File: src/rtl/fb_scanout_pkg.sv
// Shared types and default raster constants for the frame-buffer scanout path.
`ifndef FRAME_BUFFER_ADDR_SIZE
`define FRAME_BUFFER_ADDR_SIZE 19
`endif

package fb_scanout_pkg;

  typedef logic [23:0] Color;

  localparam int H_ACTIVE_DEF = 640;
  localparam int V_ACTIVE_DEF = 480;

  typedef enum logic [1:0] {
    IDLE  = 2'd0,
    FETCH = 2'd1,
    DRAIN = 2'd2,
    DONE  = 2'd3
  } scan_state_e;

  // Counter width for a range of n values, never narrower than one bit.
  function automatic int cnt_width(input int n);
    return (n > 1) ? $clog2(n) : 1;
  endfunction

endpackage

File: src/rtl/fb_scanout_if.sv
// Frame-buffer read port plus pixel stream; master is the scanout engine.
interface fb_scanout_if
  import fb_scanout_pkg::*;
#(
  parameter int ADDR_W = `FRAME_BUFFER_ADDR_SIZE
);

  logic              fb_rd_en;
  logic [ADDR_W-1:0] fb_addr;
  logic              fb_rd_valid;
  Color              fb_rd_data;
  logic              pix_valid;
  logic              pix_ready;
  Color              pix_color;
  logic              pix_sol;
  logic              pix_eof;

  modport master (
    output fb_rd_en, fb_addr, pix_valid, pix_color, pix_sol, pix_eof,
    input  fb_rd_valid, fb_rd_data, pix_ready
  );

  modport slave (
    input  fb_rd_en, fb_addr, pix_valid, pix_color, pix_sol, pix_eof,
    output fb_rd_valid, fb_rd_data, pix_ready
  );

endinterface

File: src/rtl/fb_scanout_checker.sv
// Configuration and credit invariants for fb_scanout.
module fb_scanout_checker #(
  parameter int H_ACTIVE   = 640,
  parameter int V_ACTIVE   = 480,
  parameter int FIFO_DEPTH = 4,
  parameter int ADDR_W     = 19,
  parameter int CW         = 3
) (
  input logic        clk,
  input logic        n_rst,
  input logic [CW:0] inflight
);

  if ((longint'(H_ACTIVE) * longint'(V_ACTIVE)) > (longint'(1) << ADDR_W)) begin : g_fit_fail
    $error("fb_scanout: frame of %0d x %0d does not fit in %0d address bits",
           H_ACTIVE, V_ACTIVE, ADDR_W);
  end

  if ((FIFO_DEPTH < 2) || ((FIFO_DEPTH & (FIFO_DEPTH - 1)) != 0)) begin : g_depth_fail
    $error("fb_scanout: FIFO_DEPTH %0d must be a power of two >= 2", FIFO_DEPTH);
  end

  a_credit: assert property (@(posedge clk) disable iff (!n_rst)
                             inflight <= (CW+1)'(FIFO_DEPTH))
    else $error("fb_scanout: outstanding plus buffered exceeds FIFO depth");

endmodule

File: src/rtl/fb_scanout_fifo.sv
// Show-ahead synchronous FIFO: head is the oldest entry whenever empty is low.
module fb_scanout_fifo #(
  parameter  int WIDTH = 24,
  parameter  int DEPTH = 4,
  localparam int PW    = (DEPTH > 1) ? $clog2(DEPTH) : 1,
  localparam int CW    = $clog2(DEPTH + 1)
) (
  input  logic             clk,
  input  logic             n_rst,
  input  logic             push,
  input  logic [WIDTH-1:0] din,
  input  logic             pop,
  output logic [WIDTH-1:0] head,
  output logic [CW-1:0]    count,
  output logic             empty
);

  logic [WIDTH-1:0] mem_r [DEPTH];
  logic [PW-1:0]    wr_ptr_r;
  logic [PW-1:0]    rd_ptr_r;
  logic [CW-1:0]    count_r;
  logic             full_s;
  logic             do_push_s;
  logic             do_pop_s;

  // Qualify push/pop; a push into a full FIFO is only legal alongside a pop.
  always_comb begin
    full_s    = (count_r == CW'(DEPTH));
    do_pop_s  = pop && (count_r != CW'(0));
    do_push_s = push && (!full_s || do_pop_s);
  end

  // Pointers and occupancy.
  always_ff @(posedge clk or negedge n_rst) begin
    if (!n_rst) begin
      wr_ptr_r <= PW'(0);
      rd_ptr_r <= PW'(0);
      count_r  <= CW'(0);
    end else begin
      if (do_push_s) wr_ptr_r <= wr_ptr_r + PW'(1);
      if (do_pop_s)  rd_ptr_r <= rd_ptr_r + PW'(1);
      case ({do_push_s, do_pop_s})
        2'b10:   count_r <= count_r + CW'(1);
        2'b01:   count_r <= count_r - CW'(1);
        default: count_r <= count_r;
      endcase
    end
  end

  // Storage array.
  always_ff @(posedge clk or negedge n_rst) begin
    if (!n_rst) begin
      for (int i = 0; i < DEPTH; i++) mem_r[i] <= WIDTH'(0);
    end else if (do_push_s) begin
      mem_r[wr_ptr_r] <= din;
    end
  end

  assign head  = mem_r[rd_ptr_r];
  assign count = count_r;
  assign empty = (count_r == CW'(0));

endmodule

File: src/rtl/fb_scanout.sv
// Raster-order frame-buffer reader; credit-limited prefetch absorbs read latency.
module fb_scanout
  import fb_scanout_pkg::*;
#(
  parameter int H_ACTIVE   = H_ACTIVE_DEF,
  parameter int V_ACTIVE   = V_ACTIVE_DEF,
  parameter int FIFO_DEPTH = 4,
  parameter int ADDR_W     = `FRAME_BUFFER_ADDR_SIZE
) (
  input  logic         clk,
  input  logic         n_rst,
  input  logic         start,
  fb_scanout_if.master bus,
  output logic         busy,
  output logic         frame_done
);

  localparam int CW = $clog2(FIFO_DEPTH + 1);
  localparam int XW = cnt_width(H_ACTIVE);
  localparam int YW = cnt_width(V_ACTIVE);
  localparam logic [ADDR_W-1:0] LAST_ADDR = ADDR_W'(H_ACTIVE * V_ACTIVE - 1);

  scan_state_e       state_r;
  scan_state_e       state_nxt_s;
  logic [ADDR_W-1:0] rd_addr_r;
  logic [CW-1:0]     outs_r;
  logic [XW-1:0]     x_r;
  logic [YW-1:0]     y_r;

  logic [CW-1:0]     fifo_count_s;
  logic              fifo_empty_s;
  Color              fifo_head_s;
  logic [CW:0]       inflight_s;
  logic              fetch_s;
  logic              busy_s;
  logic              done_s;
  logic              issue_s;
  logic              ret_s;
  logic              pop_s;
  logic              x_last_s;
  logic              y_last_s;
  logic              eof_s;
  logic              begin_s;

  fb_scanout_fifo #(
    .WIDTH ($bits(Color)),
    .DEPTH (FIFO_DEPTH)
  ) u_fifo (
    .clk   (clk),
    .n_rst (n_rst),
    .push  (ret_s),
    .din   (bus.fb_rd_data),
    .pop   (pop_s),
    .head  (fifo_head_s),
    .count (fifo_count_s),
    .empty (fifo_empty_s)
  );

  fb_scanout_checker #(
    .H_ACTIVE   (H_ACTIVE),
    .V_ACTIVE   (V_ACTIVE),
    .FIFO_DEPTH (FIFO_DEPTH),
    .ADDR_W     (ADDR_W),
    .CW         (CW)
  ) u_chk (
    .clk      (clk),
    .n_rst    (n_rst),
    .inflight (inflight_s)
  );

  // Credit, handshake and raster-position decode.
  always_comb begin
    inflight_s = {1'b0, outs_r} + {1'b0, fifo_count_s};
    issue_s    = fetch_s && (inflight_s < (CW+1)'(FIFO_DEPTH));
    ret_s      = bus.fb_rd_valid && (outs_r != CW'(0));
    pop_s      = !fifo_empty_s && bus.pix_ready;
    x_last_s   = (x_r == XW'(H_ACTIVE - 1));
    y_last_s   = (y_r == YW'(V_ACTIVE - 1));
    eof_s      = x_last_s && y_last_s;
    begin_s    = (state_r == IDLE) && start;
  end

  // State register.
  always_ff @(posedge clk or negedge n_rst) begin
    if (!n_rst) state_r <= IDLE;
    else        state_r <= state_nxt_s;
  end

  // Next-state logic.
  always_comb begin
    state_nxt_s = state_r;
    case (state_r)
      IDLE: begin
        if (start) state_nxt_s = FETCH;
        else       state_nxt_s = IDLE;
      end
      FETCH: begin
        if (issue_s && (rd_addr_r == LAST_ADDR)) state_nxt_s = DRAIN;
        else                                     state_nxt_s = FETCH;
      end
      DRAIN: begin
        if (pop_s && eof_s) state_nxt_s = DONE;
        else                state_nxt_s = DRAIN;
      end
      DONE:    state_nxt_s = IDLE;
      default: state_nxt_s = IDLE;
    endcase
  end

  // State-decoded controls.
  always_comb begin
    fetch_s = 1'b0;
    busy_s  = 1'b1;
    done_s  = 1'b0;
    case (state_r)
      IDLE:    busy_s  = 1'b0;
      FETCH:   fetch_s = 1'b1;
      DRAIN:   fetch_s = 1'b0;
      DONE:    done_s  = 1'b1;
      default: busy_s  = 1'b0;
    endcase
  end

  // Read address and outstanding-request counter.
  always_ff @(posedge clk or negedge n_rst) begin
    if (!n_rst) begin
      rd_addr_r <= ADDR_W'(0);
      outs_r    <= CW'(0);
    end else begin
      if (begin_s)      rd_addr_r <= ADDR_W'(0);
      else if (issue_s) rd_addr_r <= rd_addr_r + ADDR_W'(1);
      case ({issue_s, ret_s})
        2'b10:   outs_r <= outs_r + CW'(1);
        2'b01:   outs_r <= outs_r - CW'(1);
        default: outs_r <= outs_r;
      endcase
    end
  end

  // Output raster position, advanced on each accepted pixel.
  always_ff @(posedge clk or negedge n_rst) begin
    if (!n_rst) begin
      x_r <= XW'(0);
      y_r <= YW'(0);
    end else if (begin_s) begin
      x_r <= XW'(0);
      y_r <= YW'(0);
    end else if (pop_s) begin
      if (x_last_s) begin
        x_r <= XW'(0);
        y_r <= y_last_s ? YW'(0) : y_r + YW'(1);
      end else begin
        x_r <= x_r + XW'(1);
      end
    end
  end

  assign bus.fb_rd_en  = issue_s;
  assign bus.fb_addr   = rd_addr_r;
  assign bus.pix_valid = !fifo_empty_s;
  assign bus.pix_color = fifo_head_s;
  assign bus.pix_sol   = !fifo_empty_s && (x_r == XW'(0));
  assign bus.pix_eof   = !fifo_empty_s && eof_s;
  assign busy          = busy_s;
  assign frame_done    = done_s;

endmodule

File: src/flat_wrapper.sv
// flat-port wrapper written by rule: the top's interface ports become plain ports
module fb_scanout_flat import fb_scanout_pkg::*;
#(
  parameter int H_ACTIVE   = H_ACTIVE_DEF,
  parameter int V_ACTIVE   = V_ACTIVE_DEF,
  parameter int FIFO_DEPTH = 4,
  parameter int ADDR_W     = `FRAME_BUFFER_ADDR_SIZE
)
  (clk, n_rst, start, busy, frame_done, bus_fb_rd_en, bus_fb_addr, bus_pix_valid, bus_pix_color, bus_pix_sol, bus_pix_eof, bus_fb_rd_valid, bus_fb_rd_data, bus_pix_ready);
  fb_scanout_if #(.ADDR_W(ADDR_W)) bus_i ();
  input  logic clk;
  input  logic n_rst;
  input  logic start;
  output logic busy;
  output logic frame_done;
  output wire logic [$bits(bus_i.fb_rd_en)-1:0] bus_fb_rd_en;
  output wire logic [$bits(bus_i.fb_addr)-1:0] bus_fb_addr;
  output wire logic [$bits(bus_i.pix_valid)-1:0] bus_pix_valid;
  output wire logic [$bits(bus_i.pix_color)-1:0] bus_pix_color;
  output wire logic [$bits(bus_i.pix_sol)-1:0] bus_pix_sol;
  output wire logic [$bits(bus_i.pix_eof)-1:0] bus_pix_eof;
  input wire logic [$bits(bus_i.fb_rd_valid)-1:0] bus_fb_rd_valid;
  input wire logic [$bits(bus_i.fb_rd_data)-1:0] bus_fb_rd_data;
  input wire logic [$bits(bus_i.pix_ready)-1:0] bus_pix_ready;
  assign bus_fb_rd_en = bus_i.fb_rd_en;
  assign bus_fb_addr = bus_i.fb_addr;
  assign bus_pix_valid = bus_i.pix_valid;
  assign bus_pix_color = bus_i.pix_color;
  assign bus_pix_sol = bus_i.pix_sol;
  assign bus_pix_eof = bus_i.pix_eof;
  assign bus_i.fb_rd_valid = bus_fb_rd_valid;
  assign bus_i.fb_rd_data = bus_fb_rd_data;
  assign bus_i.pix_ready = bus_pix_ready;
  fb_scanout #(.H_ACTIVE(H_ACTIVE), .V_ACTIVE(V_ACTIVE), .FIFO_DEPTH(FIFO_DEPTH), .ADDR_W(ADDR_W)) u_core (.clk(clk), .n_rst(n_rst), .start(start), .bus(bus_i), .busy(busy), .frame_done(frame_done));
endmodule
File: config.mk
export PLATFORM = ihp-sg13g2
export DESIGN_NAME = fb_scanout_flat
export DESIGN_NICKNAME = d
export VERILOG_FILES = /design/src/rtl/fb_scanout_pkg.sv /design/src/rtl/fb_scanout_if.sv /design/src/rtl/fb_scanout_checker.sv /design/src/rtl/fb_scanout_fifo.sv /design/src/rtl/fb_scanout.sv /design/src/flat_wrapper.sv
export SDC_FILE = /design/constraint.sdc
export NUM_CORES = 1
export LEC_CHECK = 0
export ABC_AREA = 1
export BUFFER_PORTS_ARGS = -buffer_cell sg13g2_buf_2
export CAP_MARGIN = 15
export CORE_ASPECT_RATIO = 0.5
export CORE_MARGIN = 25
export CORE_UTILIZATION = 35
export DETAILED_ROUTE_END_ITERATION = 10
export SLEW_MARGIN = 0
export SYNTH_ARGS = -nofsm -noshare
export SYNTH_HDL_FRONTEND = slang
export SYNTH_HIERARCHICAL = 1
export SYNTH_SLANG_ARGS = --single-unit
File: constraint.sdc
create_clock -name clk -period 2.53 [get_ports clk]
set_input_delay 0.1265 -clock clk [delete_from_list [all_inputs] [get_ports clk]]
set_output_delay 0.1265 -clock clk [all_outputs]
set_load 0.02 [all_outputs]
==> results.cfg, run 1 <==
[drt]
vias = 5894
routedWlPerCell_um = 24.5
dr.pass1.iters = 4
drcViolationCount = 0
via_per_inst = 5.91
postRouteAntennaNets = 0
drt_iter0_drc = 299
routed_wl_mm = 24.5

[floorplanning]
die_y_um = 185
row_count = 35
ioPinCount = 78
core_um2 = 35500
initial_core_util_pct = 35.7
die_area_um2 = 58900
taps = 0
fp.dieW_um = 319

[yosys]
syn_nets = 827
ys_warn_count = 5
synthDistinctLibCells = 30
synth_area_um2 = 12700
ys_seq_area_share_pct = 56.4
ys_top_cells_by_area = dfrbpq_1 56%, nand2_1 9.2%, a21oi_1 6.0%
yosysTopAreaCellShare_pct = 56.4
synth_seq_cells = 146
syn_area_per_cell_um2 = 15.9
synthCells = 798
synth_top_cell_by_area = dfrbpq_1
synthTopCellsByCount = 161 x nand2_1, 146 x dfrbpq_1, 84 x a21oi_1
synthFlopType = dfrbpq_1
synth_most_common_cell = nand2_1

[timing]
final_max_slew_viol_count = 0
fin_crit_sh_pct = 74.4
worst_slack_ns = 0.649
slew_headroom_pct = 86.8
skew_ns = 0.00644
grt_setup_unrepaired = no
max_freq_ghz = 0.532
setup_viol = 0
timing.final.crit_period_ns = 1.88
setup-tns-final_ns = 0
whs_ns = 0.0235
worst_slew_pin_slew_ns = 0.331
drv_fanout = 1
hold_viol_final = 0

[grt]
grt_pass1_wl_mm = 39.3
grt_pass1_vias = 6106
grt_usage_pct = 5.50
antenna_found_initial = 0
grt_max_degree = 17
grt_overflow = 0

[layout]
register_area_um2 = 7150
syn_to_final_growth_pct = 21.1
multi_input_area_um2 = 4530
final_cells = 998
postLayoutCellArea_um2 = 15400
antenna_cells = 0
finish.utilization_pct = 43.3
drive_gt1_share_pct = 15.0
nFillCells = 2170
layout.nets = 1015

[clock_network]
cts_setup_buffers = 0
cts_buffers = 49
root_buffer = buf_8
cts_tree = done
htree_levels = 5
clkLatencyLatePin_ns = 0.36
cts.path.max_buffers = 3
cts_sinks = 146
cts.clk_slew.worst_paths_ns = 0.03

[critical_path]
critPathArrivalTime_ns = 2.11
cp_slowest_cell = dfrbpq_1
reg2reg_from = u_core/u_fifo/count[1]
critPathTopFamily = buffers and inverters
crit_chain = nor2_2 > nand2_1 > inv_1 > inv_1 > nand2_1 > inv_1 > nor2_1 > nand2_2 > nand2_2 > inv_2 > nand3_1 > buf_1 > buf_1 > o21ai_1
crit_buf_inv = 6
worstReg2RegEnd = u_core/u_fifo/mem_r[38]
crit_fanout = 8
cp_common_cell = inv_1
crit_required_ns = 2.76
slowest_delay_ns = 0.23
rr_worst_depth = 14
endpoint_kind = flip-flop
startpoint_type = flip-flop
path_class = flip-flop to flip-flop
r2r_slack_ns = 0.65

[power]
p_leak_nw = 1350
power_mw = 9.90
p_per_area_nw_per_um2 = 645
max-vdd-ir-drop_uv = 13000

[flow_run]
cap_violations = 0

[hold_path]
holdPathStages = 3
worstHoldPathType = input pin to flip-flop
holdCritStartpoint = bus_fb_rd_data[1]
holdPathEnd = u_core/u_fifo/mem_r[1]

[run_status]
status = finished with violations
failed_checks = fanout limit

[placed_design]
io_buffers = 77
post-place-ws_ns = 0.669
gp_congestion = 0.468
placed_cells = 916
placed_area_um2 = 13500
dp_hpwl_mm = 18.2
power by group:
group          internal (mW)  switching (mW)
Sequential              4.40           0.365
Clock                   1.89           0.825
Combinational          0.906            1.52
Total                   7.19            2.71
cells by family (layout without fill, tap and decap cells):
| logic type | count (synthesis) | count (layout) | synth area share, % |
|---|---|---|---|
| and+or+nand+nor | 321 | 321 | 20.2 |
| AOI/OAI and AO/OA | 192 | 192 | 14.2 |
| DFF | 146 | 146 | 56.4 |
| buffers and inverters | 128 | 328 | 7.93 |
| xor gates and xnor gates | 10 | 10 | 1.14 |
| muxes | 1 | 1 | 0.143 |
cell type report:
cell class	instances	share of cell area, %
clock inverter	14	0.496
inverter	87	3.20
clock buffer	49	9.79
sequential	146	46.6
timing repair buffer	178	10.5
multi-input combinational	524	29.5
worst max-delay path by stage:
stage,end,from,cells past startpoint
floorplan,u_core/u_fifo/mem_r[27],u_core/u_fifo/count[1],15
global placement,u_core/u_fifo/mem_r[94],u_core/u_fifo/count[1],14
detailed placement,u_core/u_fifo/mem_r[46],u_core/u_fifo/count[1],14
CTS,u_core/u_fifo/mem_r[40],u_core/u_fifo/count[1],15
global route,u_core/u_fifo/mem_r[94],u_core/u_fifo/count[1],14
finish,u_core/u_fifo/mem_r[38],u_core/u_fifo/count[1],14
layout by cell type (no fill, tap or decap), types with 16 or more instances in the layout:
cell type / n
a22oi_1: 25
inv_1: 95
nor2_1: 75
nand3_1: 16
nand2_1: 161
o21ai_1: 81
nor3_1: 28
dlygate4sd3_1: 19
buf_2: 80
dfrbpq_1: 146
buf_8: 33
buf_16: 16
a21oi_1: 84
buf_1: 79
layer usage:
metal   track usage, %  wire length (µm)  share of wire (%)
Metal5               0                 0                  0
Metal4               0               243               0.99
Metal3            8.09              9900                 40
Metal2            14.7             14300                 59
state kept, by name, indices dropped and copies added, names as in the netlist:
name,count
u_core/bus.fb_addr,19
u_core/outs_r,3
u_core/state_r,2
u_core/u_fifo/count,3
u_core/u_fifo/mem_r,96
u_core/u_fifo/rd_ptr_r,2
u_core/u_fifo/wr_ptr_r,2
u_core/x_r,10
u_core/y_r,9
worst reg2reg max path, stage delays in order (launching register included):
cell	delay, ns
dfrbpq_1	0.23
nor2_2	0.07
nand2_1	0.07
inv_1	0.04
inv_1	0.05
nand2_1	0.12
inv_1	0.15
nor2_1	0.08
nand2_2	0.04
nand2_2	0.10
inv_2	0.06
nand3_1	0.21
buf_1	0.23
buf_1	0.19
o21ai_1	0.11
what timing repair did:
action / 4_1_cts / 5_1_grt
endpoints found under the setup margin: 0 / 0
hold endpoints to repair: 51 / 1
hold buffers: 18 / 1
resized for setup: 0 / 0
(Power assumes the default switching activity.)
==> run 2: changes to the inputs <==
==> constraint.sdc (replaced) <==
create_clock -name clk -period 2 [get_ports clk]
set_input_delay 0.1 -clock clk [delete_from_list [all_inputs] [get_ports clk]]
set_output_delay 0.1 -clock clk [all_outputs]
set_load 0.02 [all_outputs]
==> run 2 against run 1 <==
Against the previous run: the run still ends with fanout limit unresolved; cell area up 0.91%; via count rose by 2.5%; final cell count rose by 1.1%; core utilization up 0.39 points; critical path depth shrank 7; non-clock buffer count grew 11; clock skew is 0.0022 ns higher; largest cell class unchanged; setup slack worse by 0.39 ns.
==> results.cfg, run 2 (synthesis gave the netlist of run 1 again) <==
[floorplanning]
initial_core_util_pct = 35.7
die_area_um2 = 58900
ioPinCount = 78
taps = 0
fp.dieW_um = 319
die_y_um = 185
core_um2 = 35500
row_count = 35

[timing]
timing.final.crit_period_ns = 1.74
slew_headroom_pct = 90.0
skew_ns = 0.00860
max_freq_ghz = 0.574
setup_viol = 0
drv_fanout = 1
grt_setup_unrepaired = no
setup-tns-final_ns = 0
fin_crit_sh_pct = 87.1
final_max_slew_viol_count = 0
hold_viol_final = 0
worst_slew_pin_slew_ns = 0.251

[layout]
layout.nets = 1026
largest_reg_flops = 96
layout_commonest_cell = nand2_1
syn_to_final_growth_pct = 22.2
top_register = u_core/u_fifo/mem_r
antenna_cells = 0
multi_input_area_um2 = 4530
mostFrequentLayoutCells = 161 x nand2_1, 146 x dfrbpq_1, 95 x inv_1
nFillCells = 2141
register_area_um2 = 7150
drive_gt1_share_pct = 15.2

[drt]
vias = 6044
postRouteAntennaNets = 0
drcViolationCount = 0
metal3_length_mm = 10.0
drt_iter0_drc = 307
via_per_inst = 5.99
wl_metal2_mm = 14.2
metal4_length_um = 444
dr.pass1.iters = 5
routed_wl_mm = 24.7
routedWlPerCell_um = 24.5
highest_layer = Metal4

[clock_network]
cts_sinks = 146
cts_resized = 0
cts_setup_buffers = 0
htree_levels = 5
cts.path.max_buffers = 3
clkLatencyLatePin_ns = 0.36
cts_tree = done
cts_buffers = 49
cts.clk_slew.worst_paths_ns = 0.02
cts_hold_buffers = 25
root_buffer = buf_8

[critical_path]
crit_required_ns = 1.90
startpoint_type = flip-flop
endpoint_kind = primary output
reg2reg_from = u_core/u_fifo/count[1]
cp-endpoint = bus_pix_color[16]
rr_worst_depth = 15
r2r_slack_ns = 0.31
critPathArrivalTime_ns = 1.64
path_class = flip-flop to primary output
startpoint = u_core/u_fifo/rd_ptr_r[0]
worstReg2RegEnd = u_core/u_fifo/mem_r[66]
crit_fanout = 8

[power]
p_sw_share_pct = 27.4
power_frac_clock_pct = 27.4
power.switching_mw = 3.44
p_per_area_nw_per_um2 = 810
power_mw = 12.6
p_int_mw = 9.11
p_leak_nw = 1350
pwr-share-seq_pct = 47.8
max-vdd-ir-drop_uv = 16700
p_comb_share_pct = 24.8

[placed_design]
io_buffers = 77
gp_congestion = 0.479
dp_hpwl_mm = 18.1

[grt]
grt_max_degree = 17
grt_overflow = 0
grt_pass1_vias = 6259
grt_usage_pct = 5.57
antenna_found_initial = 0
grt_pass1_wl_mm = 39.9

[flow_run]
cap_violations = 0

[run_status]
failed_checks = fanout limit
status = finished with violations

[hold_path]
worstHoldPathType = input pin to flip-flop
-- run 2: final cells by class --
class                   instances  area share (%)
clock buffers                  49            9.70
clock inverters                14           0.492
inverters                      87            3.17
multi-input cells             524            29.2
flip-flops and latches        146            46.1
repair buffers                189            11.3
-- run 2: through the flow --
stage,cell area (µm²),hold WS [ns],cells,setup WS (ns),util (%)
2_1_floorplan,12700,0.197,798,0.572,-
3_3_place_gp,13500,0.272,921,0.439,38.1
3_5_place_dp,13500,0.278,921,0.370,38.1
4_1_cts,15500,0.00544,1009,0.258,43.7
5_1_grt,15500,0.0105,1009,0.101,43.7
6_report,15500,0.00966,1009,0.258,43.7
-- run 2: worst max-delay path: stages, from the launching register on --
cell,delay [ns]
dfrbpq_1,0.18
buf_1,0.17
buf_1,0.21
buf_1,0.18
buf_1,0.19
a21oi_1,0.11
a22oi_1,0.11
buf_2,0.13
-- run 2: metal layers --
| metal | up-vias | GRT usage (%) |
|---|---|---|
| Metal3 | 82 | 8.20 |
| Metal4 | 0 | 0 |
| Metal2 | 2808 | 14.9 |
| Metal1 | 3154 | - |
| Metal5 | - | 0 |
-- run 2: worst min path at each step --
stage               slack (ns)                      start                   endpoint  depth (start not counted)
global route              0.01          bus_fb_rd_data[2]    u_core/u_fifo/mem_r[50]                          3
finish                    0.01          bus_fb_rd_data[2]    u_core/u_fifo/mem_r[50]                          3
floorplan                 0.20                      n_rst      u_core/bus.fb_addr[0]                          0
detailed placement        0.28  u_core/u_fifo/wr_ptr_r[0]  u_core/u_fifo/wr_ptr_r[0]                          1
global placement          0.27  u_core/u_fifo/wr_ptr_r[0]  u_core/u_fifo/wr_ptr_r[0]                          1
CTS                      0.005          bus_fb_rd_data[2]    u_core/u_fifo/mem_r[50]                          3
-- run 2: power groups by stage --
| stage | registers [mW] | logic [mW] | clock network, mW |
|---|---|---|---|
| finish | 6.00 | 3.12 | 3.44 |
| global route | 6.09 | 3.52 | 3.63 |
| CTS | 6.00 | 3.16 | 3.47 |
| detailed placement | 6.02 | 3.09 | 0 |
| global placement | 6.01 | 3.02 | 0 |
| floorplan | 5.96 | 2.11 | 0 |
==> run 3: changes to the inputs <==
--- a/config.mk
+++ b/config.mk
@@ -12,6 +12,7 @@
 export CORE_MARGIN = 25
 export CORE_UTILIZATION = 35
 export DETAILED_ROUTE_END_ITERATION = 10
+export REMOVE_ABC_BUFFERS = 1
 export SLEW_MARGIN = 0
 export SYNTH_ARGS = -nofsm -noshare
 export SYNTH_HDL_FRONTEND = slang
==> run 3 against run 2 <==
Against the previous run: the run still ends with fanout limit unresolved; clock skew grew 0.0071 ns; largest power group unchanged; flip-flop and latch count did not move; register-to-register slack about the same; first-iteration DRC count shrank 8.5%; highest routed layer unchanged.
==> results.cfg, run 3 (synthesis gave the netlist of run 1 again) <==
[run_status]
status = finished with violations
failed_checks = fanout limit

[critical_path]
worstReg2RegEnd = u_core/u_fifo/mem_r[92]
crit_required_ns = 2.22
reg2reg_from = u_core/u_fifo/count[1]
endpoint_kind = flip-flop
r2r_slack_ns = 0.30
path_class = flip-flop to flip-flop
rr_worst_depth = 14
crit_fanout = 8
critPathArrivalTime_ns = 1.93
startpoint_type = flip-flop

[placed_design]
io_buffers = 77
placed_area_um2 = 13500
gp_congestion = 0.477
dp_hpwl_mm = 18.5
placed_cells = 915
post-place-ws_ns = 0.290

[layout]
drive_gt1_share_pct = 15.3
mostFrequentLayoutCells = 161 x nand2_1, 146 x dfrbpq_1, 95 x inv_1
antenna_cells = 0
layout_commonest_cell = nand2_1
top_register = u_core/u_fifo/mem_r
syn_to_final_growth_pct = 21.9
postLayoutCellArea_um2 = 15500
finish.utilization_pct = 43.5
layout.nets = 1020
final_cells = 1003
largest_reg_flops = 96
nFillCells = 2118

[hold_path]
holdCritStartpoint = bus_fb_rd_valid
holdPathEnd = u_core/u_fifo/wr_ptr_r[0]
worstHoldPathType = input pin to flip-flop
holdPathStages = 5

[clock_network]
cts_resized = 0
cts_buffers = 49
clkLatencyLatePin_ns = 0.37
cts_hold_buffers = 25
cts.path.max_buffers = 3
root_buffer = buf_8
cts_tree = done
cts_sinks = 146
cts_setup_buffers = 0
cts.clk_slew.worst_paths_ns = 0.03
htree_levels = 5

[drt]
postRouteAntennaNets = 0
via_per_inst = 6.01
dr.pass1.iters = 4
vias = 6029
drcViolationCount = 0
drt_iter0_drc = 281
routedWlPerCell_um = 25.1
routed_wl_mm = 25.2

[timing]
worst_slack_ns = 0.296
setup_viol = 0
hold_viol_final = 0
timing.final.crit_period_ns = 1.70
final_max_slew_viol_count = 0
whs_ns = 0.103
skew_ns = 0.0157
drv_fanout = 1
slew_headroom_pct = 90.2
worst_slew_pin_slew_ns = 0.245
fin_crit_sh_pct = 85.2
max_freq_ghz = 0.587
setup-tns-final_ns = 0
grt_setup_unrepaired = no

[floorplanning]
die_y_um = 185
row_count = 35
core_um2 = 35500
ioPinCount = 78
initial_core_util_pct = 35.7
taps = 0
fp.dieW_um = 319
die_area_um2 = 58900

[power]
power.switching_mw = 3.48
p_comb_share_pct = 24.6
p_leak_nw = 1360
power_mw = 12.6
p_per_area_nw_per_um2 = 814
p_int_mw = 9.10
p_sw_share_pct = 27.7
power_frac_clock_pct = 27.5
pwr-share-seq_pct = 47.9
max-vdd-ir-drop_uv = 14100

[flow_run]
cap_violations = 0

[grt]
grt_overflow = 0
grt_usage_pct = 5.71
antenna_found_initial = 0
grt_pass1_wl_mm = 40.8
grt_pass1_vias = 6254
grt_max_degree = 17
[run 3: how the worst max path moves through the flow]
| stage | startpoint | to | slack (ns) | cells after the start |
|---|---|---|---|---|
| after CTS | u_core/u_fifo/count[1] | u_core/u_fifo/mem_r[92] | 0.31 | 14 |
| after global placement | u_core/u_fifo/count[1] | u_core/u_fifo/mem_r[37] | 0.41 | 15 |
| final | u_core/u_fifo/count[1] | u_core/u_fifo/mem_r[92] | 0.30 | 14 |
| after detailed placement | u_core/u_fifo/count[1] | u_core/u_fifo/mem_r[40] | 0.29 | 14 |
| after global routing | u_core/u_fifo/count[1] | u_core/u_fifo/mem_r[88] | 0.07 | 14 |
| after floorplan | u_core/u_fifo/count[1] | u_core/u_fifo/mem_r[72] | -0.24 | 12 |
[run 3: area by class of cell]
class                      instances  area [µm²]  share of cell area, %
multi-input combinational        524        4530                   29.3
inverter                          87         492                   3.18
clock buffer                      49        1500                   9.73
timing repair buffer             183        1710                   11.0
sequential                       146        7150                   46.3
clock inverter                    14        76.2                  0.493
[run 3: critical path, cell delays in order (launching register included)]
cell	delay, ns
dfrbpq_1	0.24
nor2_2	0.08
nand2_1	0.07
inv_1	0.04
inv_1	0.05
nand2_1	0.12
inv_1	0.15
nor2_1	0.08
nand2_2	0.04
nand2_2	0.09
inv_2	0.06
nand3_1	0.14
buf_2	0.16
buf_1	0.14
o21ai_1	0.11
[run 3: layer usage]
metal   part of all wire (%)  wire length, µm  vias to the layer above  track usage, %
Metal1                     -                -                     3142               -
Metal2                    59            14800                     2796            15.4
Metal3                    40             9970                       91            8.23
Metal4                   1.5              367                        0          0.0221
Metal5                     0                0                        -               0
[run 3: power by group through the flow]
stage	registers [mW]	clock network [mW]	logic, mW
finish	6.02	3.47	3.09
global route	6.12	3.65	3.50
CTS	6.02	3.50	3.14
detailed placement	6.04	0	3.08
global placement	6.02	0	2.99
floorplan	6.03	0	1.82
